[src/rtl/mcpu_alu_pkg.sv]
// rtl/mcpu_alu_pkg.sv - shared opcodes, FSM state encoding and width helper for the MCPU sequential ALU
package mcpu_alu_pkg;

  // Opcode values, compared against opcode fields of width CMD_SIZE.
  localparam int OP_AND = 0;
  localparam int OP_OR  = 1;
  localparam int OP_XOR = 2;
  localparam int OP_ADD = 3;
  localparam int OP_SUB = 4;
  localparam int OP_SHL = 5;
  localparam int OP_SHR = 6;
  localparam int OP_MUL = 7;

  typedef enum logic [1:0] {
    IDLE     = 2'd0,
    EXEC     = 2'd1,
    MUL_ITER = 2'd2,
    DONE     = 2'd3
  } state_e;

  // Number of r2 bits that form the shift amount for a given word size.
  function automatic int shamt_w(input int word_size);
    return $clog2(word_size);
  endfunction

endpackage

[src/rtl/mcpu_alu_comb.sv]
// rtl/mcpu_alu_comb.sv - combinational AND/OR/XOR/ADD/SUB/SHL/SHR with carry and overflow
//   op    : opcode (OP_AND..OP_SHR; anything else yields zero)
//   a, b  : operands; shifts use only the low shamt_w(WORD_SIZE) bits of b
//   res   : wrap-around result
//   carry : ADD carry-out / SUB borrow, 0 otherwise
//   ovf   : ADD/SUB signed overflow, 0 otherwise
module mcpu_alu_comb
  import mcpu_alu_pkg::*;
#(
  parameter int CMD_SIZE  = 3,
  parameter int WORD_SIZE = 8
) (
  input  logic [CMD_SIZE-1:0]  op,
  input  logic [WORD_SIZE-1:0] a,
  input  logic [WORD_SIZE-1:0] b,
  output logic [WORD_SIZE-1:0] res,
  output logic                 carry,
  output logic                 ovf
);

  localparam int SHAMT_W = shamt_w(WORD_SIZE);
  localparam int MSB     = WORD_SIZE - 1;

  logic [WORD_SIZE:0]   sum;
  logic [WORD_SIZE:0]   diff;
  logic [SHAMT_W-1:0]   shamt;

  assign sum   = {1'b0, a} + {1'b0, b};
  // Bit WORD_SIZE of the extended difference is the unsigned borrow.
  assign diff  = {1'b0, a} - {1'b0, b};
  assign shamt = b[SHAMT_W-1:0];

  always_comb begin
    res   = '0;
    carry = 1'b0;
    ovf   = 1'b0;
    case (op)
      CMD_SIZE'(OP_AND): res = a & b;
      CMD_SIZE'(OP_OR):  res = a | b;
      CMD_SIZE'(OP_XOR): res = a ^ b;
      CMD_SIZE'(OP_ADD): begin
        res   = sum[MSB:0];
        carry = sum[WORD_SIZE];
        ovf   = (a[MSB] == b[MSB]) && (sum[MSB] != a[MSB]);
      end
      CMD_SIZE'(OP_SUB): begin
        res   = diff[MSB:0];
        carry = diff[WORD_SIZE];
        ovf   = (a[MSB] != b[MSB]) && (diff[MSB] != a[MSB]);
      end
      CMD_SIZE'(OP_SHL): res = a << shamt;
      CMD_SIZE'(OP_SHR): res = a >> shamt;
      default: res = '0;
    endcase
  end

endmodule

[src/rtl/mcpu_seq_alu.sv]
// rtl/mcpu_seq_alu.sv - sequential ALU with iterative shift-add multiply and start/busy/done handshake
//   CLK, RESET          : clock (rising edge), asynchronous active-high reset
//   start, opcode       : request and operation select, sampled only when idle
//   r1, r2              : operands A and B
//   busy                : from the accepting edge until the edge at which done rises
//   done                : one-cycle pulse, out/flags valid from here until next accepted start
//   out                 : registered result
//   OVERFLOW/CARRY/ZERO : registered flags
module mcpu_seq_alu
  import mcpu_alu_pkg::*;
#(
  parameter int CMD_SIZE  = 3,
  parameter int WORD_SIZE = 8
) (
  input  logic                 CLK,
  input  logic                 RESET,
  input  logic                 start,
  input  logic [CMD_SIZE-1:0]  opcode,
  input  logic [WORD_SIZE-1:0] r1,
  input  logic [WORD_SIZE-1:0] r2,
  output logic                 busy,
  output logic                 done,
  output logic [WORD_SIZE-1:0] out,
  output logic                 OVERFLOW,
  output logic                 CARRY,
  output logic                 ZERO
);

  localparam int W     = WORD_SIZE;
  localparam int CNT_W = shamt_w(WORD_SIZE) + 1;

  state_e              state_q, state_d;
  logic [CMD_SIZE-1:0] op_q, op_d;
  logic [W-1:0]        a_q, a_d;
  logic [W-1:0]        b_q, b_d;

  logic [2*W-1:0]      acc_q, acc_d;
  logic [2*W-1:0]      mcand_q, mcand_d;
  logic [W-1:0]        mplier_q, mplier_d;
  logic [CNT_W-1:0]    cnt_q, cnt_d;

  logic [W-1:0]        out_q, out_d;
  logic                ovf_q, ovf_d;
  logic                carry_q, carry_d;
  logic                zero_q, zero_d;
  logic                busy_q, busy_d;
  logic                done_q, done_d;

  logic [W-1:0]        alu_res;
  logic                alu_carry;
  logic                alu_ovf;

  mcpu_alu_comb #(
    .CMD_SIZE  (CMD_SIZE),
    .WORD_SIZE (WORD_SIZE)
  ) u_alu_comb (
    .op    (op_q),
    .a     (a_q),
    .b     (b_q),
    .res   (alu_res),
    .carry (alu_carry),
    .ovf   (alu_ovf)
  );

  always_ff @(posedge CLK or posedge RESET) begin
    if (RESET) begin
      state_q  <= IDLE;
      op_q     <= '0;
      a_q      <= '0;
      b_q      <= '0;
      acc_q    <= '0;
      mcand_q  <= '0;
      mplier_q <= '0;
      cnt_q    <= '0;
      out_q    <= '0;
      ovf_q    <= 1'b0;
      carry_q  <= 1'b0;
      zero_q   <= 1'b0;
      busy_q   <= 1'b0;
      done_q   <= 1'b0;
    end else begin
      state_q  <= state_d;
      op_q     <= op_d;
      a_q      <= a_d;
      b_q      <= b_d;
      acc_q    <= acc_d;
      mcand_q  <= mcand_d;
      mplier_q <= mplier_d;
      cnt_q    <= cnt_d;
      out_q    <= out_d;
      ovf_q    <= ovf_d;
      carry_q  <= carry_d;
      zero_q   <= zero_d;
      busy_q   <= busy_d;
      done_q   <= done_d;
    end
  end

  always_comb begin
    state_d  = state_q;
    op_d     = op_q;
    a_d      = a_q;
    b_d      = b_q;
    acc_d    = acc_q;
    mcand_d  = mcand_q;
    mplier_d = mplier_q;
    cnt_d    = cnt_q;
    out_d    = out_q;
    ovf_d    = ovf_q;
    carry_d  = carry_q;
    zero_d   = zero_q;

    case (state_q)
      IDLE: begin
        // The done pulse lands in IDLE (it trails the DONE state by one edge),
        // so a start coinciding with it must still be refused.
        if (start && !done_q) begin
          op_d = opcode;
          a_d  = r1;
          b_d  = r2;
          if (opcode == CMD_SIZE'(OP_MUL)) begin
            acc_d    = '0;
            mcand_d  = {{W{1'b0}}, r1};
            mplier_d = r2;
            cnt_d    = '0;
            state_d  = MUL_ITER;
          end else begin
            state_d  = EXEC;
          end
        end
      end

      EXEC: begin
        out_d   = alu_res;
        carry_d = alu_carry;
        ovf_d   = alu_ovf;
        zero_d  = (alu_res == '0);
        state_d = DONE;
      end

      MUL_ITER: begin
        // WORD_SIZE add/shift steps, then one extra cycle to publish the product.
        if (cnt_q == CNT_W'(W)) begin
          out_d   = acc_q[W-1:0];
          ovf_d   = |acc_q[2*W-1:W];
          carry_d = 1'b0;
          zero_d  = (acc_q[W-1:0] == '0);
          state_d = DONE;
        end else begin
          if (mplier_q[0]) begin
            acc_d = acc_q + mcand_q;
          end
          mcand_d  = mcand_q << 1;
          mplier_d = mplier_q >> 1;
          cnt_d    = cnt_q + CNT_W'(1);
        end
      end

      DONE: state_d = IDLE;

      default: state_d = IDLE;
    endcase
  end

  // Handshake outputs are registered: busy follows the next state, done
  // trails the DONE state by one edge so that it coincides with busy falling.
  assign busy_d = (state_d != IDLE);
  assign done_d = (state_q == DONE);

  assign busy     = busy_q;
  assign done     = done_q;
  assign out      = out_q;
  assign OVERFLOW = ovf_q;
  assign CARRY    = carry_q;
  assign ZERO     = zero_q;

endmodule

[config.mk]
export PLATFORM = ihp-sg13g2
export DESIGN_NAME = mcpu_seq_alu
export DESIGN_NICKNAME = d
export VERILOG_FILES = /design/src/rtl/mcpu_alu_pkg.sv /design/src/rtl/mcpu_alu_comb.sv /design/src/rtl/mcpu_seq_alu.sv
export SDC_FILE = /design/constraint.sdc
export NUM_CORES = 1
export LEC_CHECK = 0
export BUFFER_PORTS_ARGS = -buffer_cell sg13g2_buf_2
export CAP_MARGIN = 25
export CORE_MARGIN = 20
export CORE_UTILIZATION = 40
export DETAILED_ROUTE_END_ITERATION = 16
export PLACE_DENSITY_LB_ADDON = 0.05
export SLEW_MARGIN = 0
export SYNTH_ARGS = -nofsm -noshare
export SYNTH_HDL_FRONTEND = slang
export SYNTH_SLANG_ARGS = --single-unit
export TNS_END_PERCENT = 100
[constraint.sdc]
create_clock -name CLK -period 2.7 [get_ports CLK]
set_input_delay 0.27 -clock CLK [delete_from_list [all_inputs] [get_ports CLK]]
set_output_delay 0.27 -clock CLK [all_outputs]
set_load 0.02 [all_outputs]
==> Implementation_results.wiki, run 1 <==
{| class="wikitable"
! Metric !! Value
|-
| Violation count after the first detailed-routing iteration || 278
|-
| Post-Syn Nets || about 740
|-
| Most used standard cell by instance count after synthesis || o21ai_1
|-
| Count of nets left with antenna violations after detail routing || 0
|-
| I/O pin count || 35
|-
| Max-Cap Viols || 0
|-
| Area share of xor/xnor cells in the synthesized design || 0.04605
|-
| Worst setup slack after layout || approximately 560 ps
|-
| Maximum level of the CTS H-tree || 4
|-
| Leakage power figure || 899.3 nW
|-
| Total of endpoints with negative setup slack in the final report || 0
|-
| Buffers inserted during post-CTS setup optimization || 0
|-
| Most area-consuming cells after synthesis || dfrbpq_1 (38%), o21ai_1 (8.2%), a21oi_1 (6.2%), nand2_1 (6.0%), mux2_1 (5.4%)
|-
| Final setup TNS || 0 ps
|-
| Leading post-synthesis cells by instance count || o21ai_1 (91), nand2_1 (84), dfrbpq_1 (78), a21oi_1 (69), buf_1 (50)
|-
| Synth Flop Type || dfrbpq_1
|-
| Ant. Diodes || 0
|-
| Final number of hold-violating endpoints || 0
|-
| Multiplexer share of the synthesized area || 0.05774
|-
| Overall Global Routing Usage || 0.07443
|-
| Most used cell along the critical path || o21ai_1
|-
| Post-detailed-route via-to-cell ratio || about 6.7
|-
| Area taken by multi-input logic gates || about 0.0054 mm2
|-
| Worst-case clock skew || between 5 and 6 ps
|-
| Clock Path Buffers || 2
|-
| CTS buffer count || 17
|-
| Fmax || around 470 MHz
|-
| Via count || roughly 5k
|-
| Post-DP HPWL || ~17 mm
|-
| CP Max Fanout || 8
|-
| Drt first pass iters || 4
|-
| Failing checks || fanout limit
|-
| Reg clk slew, reported paths || 30 ps
|-
| Global-route wire length before repair || between 30 and 40 mm
|-
| RSZ-0062 raised after global routing || no
|-
| Number of buffers inserted by port buffering || 34
|-
| Register area share after synthesis || 0.3788
|-
| Synth cell types || 39
|-
| Ys Warns || 1
|-
| CTS hold repair buffers || 0
|-
| Cell area after technology mapping || around 0.01 mm2
|-
| Horizontal die dimension || between 150 and 200 um
|-
| Post-route cell area || ~0.011 mm2
|-
| Relative max-transition margin || 0.7504
|-
| CTS tree || built
|-
| Result of the run || finished with violations
|-
| Number of fillers in the final layout || between 1.5k and 2k
|-
| Number of global-route vias before repair || 5299
|-
| Die Y || 198.8 um
|-
| Post-synthesis simple-gate area fraction || 0.2209
|-
| Leading area contributor after synthesis || dfrbpq_1
|-
| Number of standard cells after synthesis || a little over 700
|-
| Wirelength per Cell || 27.78 um
|-
| Final worst path period need || about 2100 ps
|-
| Share of the synthesized area in the top cell type || 0.3788
|-
| Die ar. || approximately 0.040 mm2
|-
| Placed cells || around 750
|-
| Complex-gate fraction of the synthesized area || 0.2118
|-
| Placeable core region || 0.02455 mm2
|-
| Synthesized area per cell || between 10 and 15 um2
|-
| Final core utilization || 0.4469
|-
| Count of placed standard cells in the final layout, fillers left out || around 770
|-
| Type of origin of the critical path || flip-flop
|-
| GP Congestion || roughly 0.50
|-
| CP max stage delay || ~330 ps
|-
| Power, Total || ~7 mW
|-
| Post-synthesis sequential element count || 78
|-
| Tightest Pin Transition || approximately 630 ps
|-
| Std cell rows || around 40
|-
| CP Data Arrival Time || 2320 ps
|-
| Initial core utilization || 0.4109
|-
| Maximum number of pins on one net before global-route repair || 17
|-
| Aggregate routed wire length || 21.28 mm
|-
| Final hold slack || about 170 ps
|-
| Crit-path slowest cell || nor4_1
|-
| Tap cell count || 0
|-
| Count of unresolved DRC violations after routing || 0
|-
| CP cell instances || a22oi_1 > o21ai_1 > o21ai_1 > a221oi_1 > nor4_1 > nor4_1 > nor4_2 > nor3_2 > o21ai_1 > xor2_1 > a21o_2 > a21o_1
|-
| Reg area || 0.003821 mm2
|-
| Class of the most critical setup path || flip-flop to flip-flop
|-
| Type of the most critical hold path || primary input to flip-flop
|-
| Number of antenna violations at the first check in global routing || 0
|-
| Peak supply drop || about 23 mV
|-
| Clock Tree Root || buf_8
|-
| Worst setup slack for register-to-register paths || 560 ps
|-
| Kind of end point of the critical path || flip-flop
|-
| Setup slack after placement || ~600 ps
|-
| Pwr Density || 635.1 mW/mm2
|-
| WP data required || 2880 ps
|-
| Nets || 788
|-
| Post-CTS Resized || 0
|-
| Clk sink count || 78
|-
| Ratio of final minimum period to clock period || 0.7910
|-
| Overflow after GRT || 0
|-
| Layout overhead on the synthesized area || 8.759%
|-
| Share of post-route cells with drive strength above 1 || 0.08225
|-
| Cell area after placement || roughly 0.010 mm2
|-
| Insertion delay of the later-clocked pin in the worst-skew pair || roughly 300 ps
|-
| Largest family of logic cells by synthesized area || simple AND/OR/NAND/NOR gates
|-
| Total count of max-transition violations in the final report || 0
|-
| Pins over their fanout limit || 1
|}
==> metal layers <==
layer   GRT usage  wire [um]  up-vias  part of all wire
Metal1          -          -     2637                 -
Metal2     0.1734      10500     2393              0.49
Metal3     0.1282      10320      107              0.49
Metal4   0.001021        441        5             0.021
Metal5          0          8        -           0.00038
==> worst max-delay path: cells and delay by family (launching register included) <==
family	cells	cell delay, ps
and+or+nand+nor	4	760
DFF	1	240
xor gates and xnor gates	1	150
AOI/OAI and AO/OA	7	880
==> power breakdown <==
part / internal (mW) / switching (mW)
clock: 0.888 / 0.388
combinational: 1.21 / 1.86
sequential: 2.26 / 0.367
==> cells in the final DEF (no fill, tap or decap), types with 2 or more instances in the layout <==
master,n
xnor2_1,21
inv_1,39
a22oi_1,14
and2_1,20
nand4_1,6
buf_2,36
nor4_1,10
o21ai_1,91
mux2_1,30
or3_1,9
a21oi_1,69
nand3b_1,2
dfrbpq_1,78
a221oi_1,19
and3_1,3
nor3_2,2
nor2b_1,7
or2_1,10
nand2_1,84
a21o_1,18
nand3_1,21
buf_1,62
nor3_1,21
nor2_1,49
xor2_1,11
nand2b_1,7
buf_16,16
==> layout make-up <==
class / instances / area share
multi-input combinational: 534 / 0.4933
clock buffer: 17 / 0.06830
timing repair buffer: 98 / 0.07078
inverter: 37 / 0.01836
sequential: 78 / 0.3483
clock inverter: 2 / 0.0009922
==> final timing paths <==
path | start | endpoint | cells past startpoint
max | acc_q[1]$_DFFE_PP0P_ | acc_q[15]$_DFFE_PP0P_ | 12
min | r2[1] | b_q[1]$_DFFE_PP0P_ | 2
max reg2reg | acc_q[1]$_DFFE_PP0P_ | acc_q[15]$_DFFE_PP0P_ | 12
min reg2reg | mplier_q[2]$_DFFE_PP0P_ | mplier_q[2]$_DFFE_PP0P_ | 2
max in group asynchronous | RESET | mplier_q[7]$_DFFE_PP0P_ | 5
min in group asynchronous | RESET | busy$_DFF_PP0_ | 2
==> sequential cells by signal, indices dropped and copies added (netlist names), 2 cells and up <==
signal and flops:
acc_q 16, a_q 8, op_q 3, b_q 8, out 8, state_q 2
cnt_q 4, mcand_q 16, mplier_q 8
==> kinds of logic after synthesis <==
logic type	count (synthesis)
AND/OR/NAND/NOR	258
AO/OA/AOI/OAI	213
buffers and inverters	103
flip-flops	78
XOR/XNOR	32
multiplexers	31
(Power assumes the default switching activity.)
==> run 2: changes to the inputs <==
Settings changed: ABC_AREA set to 1.
Clock period 2.7 ns to 2.2 ns, I/O delays scaled along.
==> run 2 against run 1 <==
Against the previous run: the run still ends with fanout limit unresolved; critical path type unchanged; synthesized area decreased by 7.8%; utilization increased by 2.1 points; hold slack got worse by 64 ps; combinational power about the same; register-to-register slack got worse by 270 ps; final cell count increased by 4.7%; largest power group unchanged; clock skew shrank 3.2 ps; fmax grew 12%.
==> Implementation_results.wiki, run 2 <==
{| class="wikitable"
! Metric !! Value
|-
| Result of the run || finished with violations
|-
| Failing checks || fanout limit
|-
| Synth cell types || 32
|-
| Leakage power figure || 786.3 nW
|-
| WP data required || roughly 2400 ps
|-
| Count of unresolved DRC violations after routing || 0
|-
| Layout overhead on the synthesized area || 12.77%
|-
| Maximum level of the CTS H-tree || 4
|-
| Internal power contribution || around 4.9 mW
|-
| Post-DP HPWL || roughly 17 mm
|-
| GP Congestion || between 0.5 and 0.6
|-
| Worst-case clock skew || roughly 2.7 ps
|-
| Synthesized area per cell || around 13 um2
|-
| Overall Global Routing Usage || 0.07870
|-
| Total of endpoints with negative setup slack in the final report || 0
|-
| Final worst path period need || between 1500 and 2000 ps
|-
| Count of nets left with antenna violations after detail routing || 0
|-
| Ant. Diodes || 0
|-
| Buffers inserted during post-CTS setup optimization || 0
|-
| Leading post-synthesis cells by instance count || nand2_1 (133), inv_1 (100), o21ai_1 (94), dfrbpq_1 (78), nor2_1 (63)
|-
| Tap cell count || 0
|-
| CP cell instances || inv_1 > buf_1 > nand2_1 > and2_1 > mux2_1 > nor2_1 > nor4_1 > nand3_1 > nor4_1 > nand2b_1 > nor2_1 > nand2_2 > a21oi_2
|-
| Critical path's top delay family || simple AND/OR/NAND/NOR gates
|-
| Fmax || around 530 MHz
|-
| Peak supply drop || approximately 12 mV
|-
| CTS hold repair buffers || 0
|-
| Tightest Pin Transition || approximately 400 ps
|-
| Count of placed standard cells in the final layout, fillers left out || about 800
|-
| Initial core utilization || 0.4149
|-
| Drt first pass iters || 4
|-
| Total count of max-transition violations in the final report || 0
|-
| Leading area contributor after synthesis || dfrbpq_1
|-
| Clock Path Buffers || 2
|-
| Register area share after synthesis || 0.4106
|-
| Violation count after the first detailed-routing iteration || ~250
|-
| Highest-count cells in the layout ignoring fill and taps || nand2_1 (133), inv_1 (102), o21ai_1 (94)
|-
| Worst setup slack for register-to-register paths || 300 ps
|-
| Share of total power in sequential cells || 0.398
|-
| Cell area after placement || 0.009734 mm2
|-
| Ratio of final minimum period to clock period || 0.8648
|-
| Type of the most critical hold path || primary input to flip-flop
|-
| Max-Cap Viols || 0
|-
| Synth Flop Type || dfrbpq_1
|-
| CP Max Fanout || 8
|-
| CTS tree || built
|-
| Std cell rows || 39
|-
| Post-Syn Nets || about 750
|-
| Clock Tree Root || buf_8
|-
| Length of routed Metal3 wiring || ~10 mm
|-
| Number of standard cells after synthesis || 727
|-
| Post-route cell area || approximately 0.010 mm2
|-
| Aggregate routed wire length || roughly 21 mm
|-
| Clk sink count || 78
|-
| Cell area after technology mapping || approximately 0.0093 mm2
|-
| Die ar. || 0.03707 mm2
|-
| CTS buffer count || 17
|-
| Type of origin of the critical path || flip-flop
|-
| Clock share of power || 0.202
|-
| CP max stage delay || between 200 and 300 ps
|-
| Number of global-route vias before repair || around 5k
|-
| I/O pin count || 35
|-
| Most used standard cell by instance count after synthesis || nand2_1
|-
| Maximum number of pins on one net before global-route repair || 17
|-
| Placeable core region || roughly 0.022 mm2
|-
| Metal4 routed WL || a little under 500 um
|-
| Most area-consuming cells after synthesis || dfrbpq_1 (41%), nand2_1 (10%), o21ai_1 (9.2%), inv_1 (5.8%), nor2_1 (4.9%)
|-
| Final number of hold-violating endpoints || 0
|-
| Registers with the most flip-flops || acc_q: 16 flops, mcand_q: 16 flops
|-
| Reg clk slew, reported paths || ~30 ps
|-
| Post-CTS Resized || 0
|-
| CP Data Arrival Time || roughly 2100 ps
|-
| Class of the most critical setup path || flip-flop to flip-flop
|-
| Post-synthesis sequential element count || approximately 80
|-
| Post-detailed-route via-to-cell ratio || approximately 6.2
|-
| Relative max-transition margin || 0.8417
|-
| Number of antenna violations at the first check in global routing || 0
|-
| Net switching share of the total power || 0.3603
|-
| Ys Warns || 1
|-
| Crit-path slowest cell || dfrbpq_1
|-
| Gate power share || 0.400
|-
| Global-route wire length before repair || ~33 mm
|-
| Share of the synthesized area in the top cell type || 0.4106
|-
| Nets || between 800 and 900
|-
| Number of buffers inserted by port buffering || 34
|-
| Metal2 Wirelength || approximately 10 mm
|-
| Buffers plus inverters on the worst setup path || 2
|-
| Pins over their fanout limit || 1
|-
| Wirelength per Cell || 25.78 um
|-
| Placed cells || 783
|-
| RSZ-0062 raised after global routing || no
|-
| Most common library cell in the layout ignoring fill and taps || nand2_1
|-
| Die Y || 192.5 um
|-
| Highest layer used for signal routing || Metal4
|-
| Share of post-route cells with drive strength above 1 || 0.1085
|-
| Kind of end point of the critical path || flip-flop
|-
| Insertion delay of the later-clocked pin in the worst-skew pair || approximately 300 ps
|-
| Switching component of the power || 2.784 mW
|-
| Via count || 4935
|-
| Overflow after GRT || 0
|-
| Pwr Density || about 740 mW/mm2
|-
| Horizontal die dimension || about 190 um
|-
| Final setup TNS || 0 ps
|}
-- run 2: changes by cell type in the layout (fill, tap and decap cells not counted), moves of 17 or more --
cell and delta:
a21oi_1 -21, a221oi_1 -18, and2_1 -17, inv_1 +63, mux2_1 -21, nand2_1 +49
nand2_2 +18, xnor2_1 -17
-- run 2: per-stage QoR --
| step | setup WS, ps | hold slack [ps] | power, mW | util |
|---|---|---|---|---|
| floorplan | 417.6 | 264.4 | 5.313 | - |
| global route | 84.64 | 104.5 | 8.279 | 0.4678 |
| global placement | 330.7 | 275.9 | 6.137 | 0.4340 |
| finish | 297.5 | 110.4 | 7.727 | 0.4678 |
| CTS | 314.8 | 97.21 | 7.768 | 0.4678 |
| detailed placement | 322.8 | 281.0 | 6.169 | 0.4340 |
-- run 2: cells by family (layout without fill, tap and decap cells) --
logic type	after synthesis	count (layout)	share of synthesized area
multiplexers	9	9	0.01755
AO/OA/AOI/OAI	168	168	0.1735
buffers and inverters	132	207	0.08832
AND/OR/NAND/NOR	332	332	0.2975
flip-flops	78	78	0.4106
XOR/XNOR	8	8	0.01248
-- run 2: power groups by stage --
stage                     Clock (mW)  Combinational [mW]  Sequential (mW)
after global routing            1.65                3.49             3.15
after detailed placement           0                3.07             3.10
after CTS                       1.59                3.10             3.09
after floorplan                    0                2.31             3.00
after global placement             0                3.05             3.09
final                           1.56                3.09             3.08
-- run 2: worst register-to-register path: stages (launching register included) --
cell and delay, ps:
dfrbpq_1 250, inv_1 130, buf_1 170, nand2_1 100
and2_1 120, mux2_1 120, nor2_1 50, nor4_1 180
nand3_1 200, nor4_1 150, nand2b_1 100, nor2_1 90
nand2_2 70, a21oi_2 60
-- run 2: final timing paths --
kind	start	to	cells after the start
setup / recovery	b_q[0]$_DFFE_PP0P_	ZERO$_DFFE_PP0P_	13
hold / removal	r2[7]	mplier_q[7]$_DFFE_PP0P_	3
setup reg to reg	b_q[0]$_DFFE_PP0P_	ZERO$_DFFE_PP0P_	13
hold reg to reg	mplier_q[4]$_DFFE_PP0P_	mplier_q[4]$_DFFE_PP0P_	2
max in group asynchronous	RESET	a_q[5]$_DFFE_PP0P_	4
min in group asynchronous	RESET	busy$_DFF_PP0_	2
-- run 2: per-layer routing --
layer / global-route usage / vias to the layer above
Metal1: - / 2585
Metal2: 0.1866 / 2263
Metal3: 0.1338 / 87
Metal4: 0 / 0
Metal5: 0 / -
-- run 2: final cells by class --
cell class,instances,area [um2]
clock inverter,2,10.89
timing repair buffer,85,680.4
multi-input combinational,517,4663
inverter,103,569.7
sequential,78,3821
clock buffer,17,749.3
fill,1432,11940
==> run 3: changes to the inputs <==
Settings changed: CORE_UTILIZATION 40 to 60.
==> run 3 against run 2 <==
Against the previous run: the run still ends with fanout limit unresolved; fmax increased by 0.65%; count of clock-buffer cells in the layout unchanged; clock power decreased by 40%; via count increased by 2.7%; critical endpoint is now out[7]$_DFFE_PP0P_; largest power group is now registers.
==> Implementation_results.wiki, run 3 (synthesis results as in run 2) <==
{| class="wikitable"
! Metric !! Value
|-
| Result of the run || finished with violations
|-
| Failing checks || fanout limit
|-
| Pins over their fanout limit || 1
|-
| Layout overhead on the synthesized area || 8.306%
|-
| Total of endpoints with negative setup slack in the final report || 0
|-
| Placeable core region || roughly 0.015 mm2
|-
| Nets || 816
|-
| Worst-case clock skew || about 11 ps
|-
| Number of buffers inserted by port buffering || 34
|-
| CP Max Fanout || 6
|-
| Maximum number of pins on one net before global-route repair || 17
|-
| Buffers inserted during post-CTS setup optimization || 0
|-
| Most common library cell in the layout ignoring fill and taps || nand2_1
|-
| Max-Cap Viols || 0
|-
| Global-route wire length before repair || 30.02 mm
|-
| Post-detailed-route via-to-cell ratio || between 6 and 7
|-
| Die ar. || about 0.027 mm2
|-
| Number of global-route vias before repair || about 5k
|-
| Leakage power figure || 360.2 nW
|-
| Number of antenna violations at the first check in global routing || 0
|-
| Wirelength per Cell || 23.21 um
|-
| Aggregate routed wire length || ~18 mm
|-
| CTS buffer count || 17
|-
| Count of unresolved DRC violations after routing || 0
|-
| Peak supply drop || 25.00 mV
|-
| Std cell rows || 32
|-
| Insertion delay of the later-clocked pin in the worst-skew pair || around 340 ps
|-
| CTS tree || built
|-
| Post-DP HPWL || 14.79 mm
|-
| Worst setup slack for register-to-register paths || roughly 310 ps
|-
| Die Y || 164.5 um
|-
| Overflow after GRT || 0
|-
| Ratio of final minimum period to clock period || 0.8592
|-
| Via count || ~5.1k
|-
| Count of nets left with antenna violations after detail routing || 0
|-
| Number of fillers in the final layout || roughly 790
|-
| Horizontal die dimension || about 160 um
|-
| Ant. Diodes || 0
|-
| Relative max-transition margin || 0.8310
|-
| Final setup TNS || 0 ps
|-
| Clock Path Buffers || 2
|-
| Count of placed standard cells in the final layout, fillers left out || between 700 and 800
|-
| Violation count after the first detailed-routing iteration || 457
|-
| Clock Tree Root || buf_4
|-
| Highest-count cells in the layout ignoring fill and taps || nand2_1 (133), inv_1 (102), o21ai_1 (94)
|-
| Tap cell count || 0
|-
| Initial core utilization || 0.6188
|-
| Total count of max-transition violations in the final report || 0
|-
| Type of the most critical hold path || primary input to flip-flop
|-
| Drt first pass iters || 4
|-
| CP Data Arrival Time || 2120 ps
|-
| Area taken by multi-input logic gates || 0.004663 mm2
|-
| I/O pin count || 35
|-
| Class of the most critical setup path || flip-flop to flip-flop
|-
| Type of origin of the critical path || flip-flop
|-
| Kind of end point of the critical path || flip-flop
|-
| Clk sink count || just under 80
|-
| Maximum level of the CTS H-tree || 4
|-
| Worst setup slack after layout || around 310 ps
|-
| Post-CTS Resized || 0
|-
| WP data required || approximately 2400 ps
|-
| Reg clk slew, reported paths || ~40 ps
|-
| Setup slack after placement || ~340 ps
|-
| Fmax || roughly 530 MHz
|-
| Tightest Pin Transition || approximately 420 ps
|-
| Reg area || ~0.0038 mm2
|-
| Final worst path period need || around 1900 ps
|-
| RSZ-0062 raised after global routing || no
|-
| Overall Global Routing Usage || 0.09623
|-
| Share of post-route cells with drive strength above 1 || 0.1096
|-
| CTS hold repair buffers || 0
|-
| Pwr Density || around 700 mW/mm2
|-
| GP Congestion || 0.5271
|-
| Placed cells || 775
|-
| Final number of hold-violating endpoints || 0
|-
| Registers with the most flip-flops || acc_q: 16 flops, mcand_q: 16 flops
|}
==> run 3: cell count changes in the layout (fill, tap and decap cells not counted) <==
cell / delta
buf_16: -16
buf_4: +1
buf_1: -8
buf_8: +15
==> run 3: final timing paths <==
check                                     endpoint  depth (start not counted)                    start
setup reg to reg                out[7]$_DFFE_PP0P_                         19       a_q[1]$_DFFE_PP0P_
hold / removal             mplier_q[7]$_DFFE_PP0P_                          3                    r2[7]
hold reg to reg            mplier_q[5]$_DFFE_PP0P_                          2  mplier_q[5]$_DFFE_PP0P_
min in group asynchronous  mplier_q[4]$_DFFE_PP0P_                          2                    RESET
max in group asynchronous   mcand_q[1]$_DFFE_PP0P_                          4                    RESET
setup / recovery                out[7]$_DFFE_PP0P_                         19       a_q[1]$_DFFE_PP0P_
==> run 3: through the flow <==
step	hold slack, ps	power, mW	util	instance area [um2]
global route	57.86	7.501	0.6702	10080
global placement	276.1	5.981	0.6435	9676
CTS	66.99	7.010	0.6702	10080
floorplan	264.4	5.313	-	9306
detailed placement	281.1	6.061	0.6435	9676
finish	78.63	7.026	0.6702	10080
==> run 3: layer usage <==
layer,wire length [um],share of wire,GRT usage,vias up
Metal1,-,-,-,2561
Metal2,9102,0.49,0.2410,2272
Metal3,8181,0.44,0.1515,228
Metal4,1097,0.060,0.002889,6
Metal5,48,0.0026,0,-
==> run 3: power by group <==
part | total [mW] | switching (mW) | internal [mW]
clock | 0.934 | 0.383 | 0.551
sequential | 3.06 | 0.327 | 2.74
combinational | 3.03 | 1.93 | 1.10
total | 7.03 | 2.64 | 4.38
==> run 3: layout make-up <==
| type | count | area share |
|---|---|---|
| multi-input combinational | 517 | 0.4626 |
| sequential | 78 | 0.3791 |
| timing repair buffer | 77 | 0.06175 |
| inverter | 103 | 0.05653 |
| clock buffer | 17 | 0.03888 |
| clock inverter | 2 | 0.001080 |
==> run 3: critical path, cell delays in order, from the launching register on <==
cell and delay, ps:
dfrbpq_1 270, nand2_2 110, inv_4 40, nor2_2 50, nor2b_2 80, a21oi_2 50
o21ai_1 140, nand2_2 80, o21ai_1 80, nand2b_2 70, o21ai_1 80, nand2b_2 80
o21ai_1 80, nand2_2 80, o21ai_1 100, a21oi_2 120, a21oi_2 130, nand2_2 70
nand2_2 40, nand2_2 30
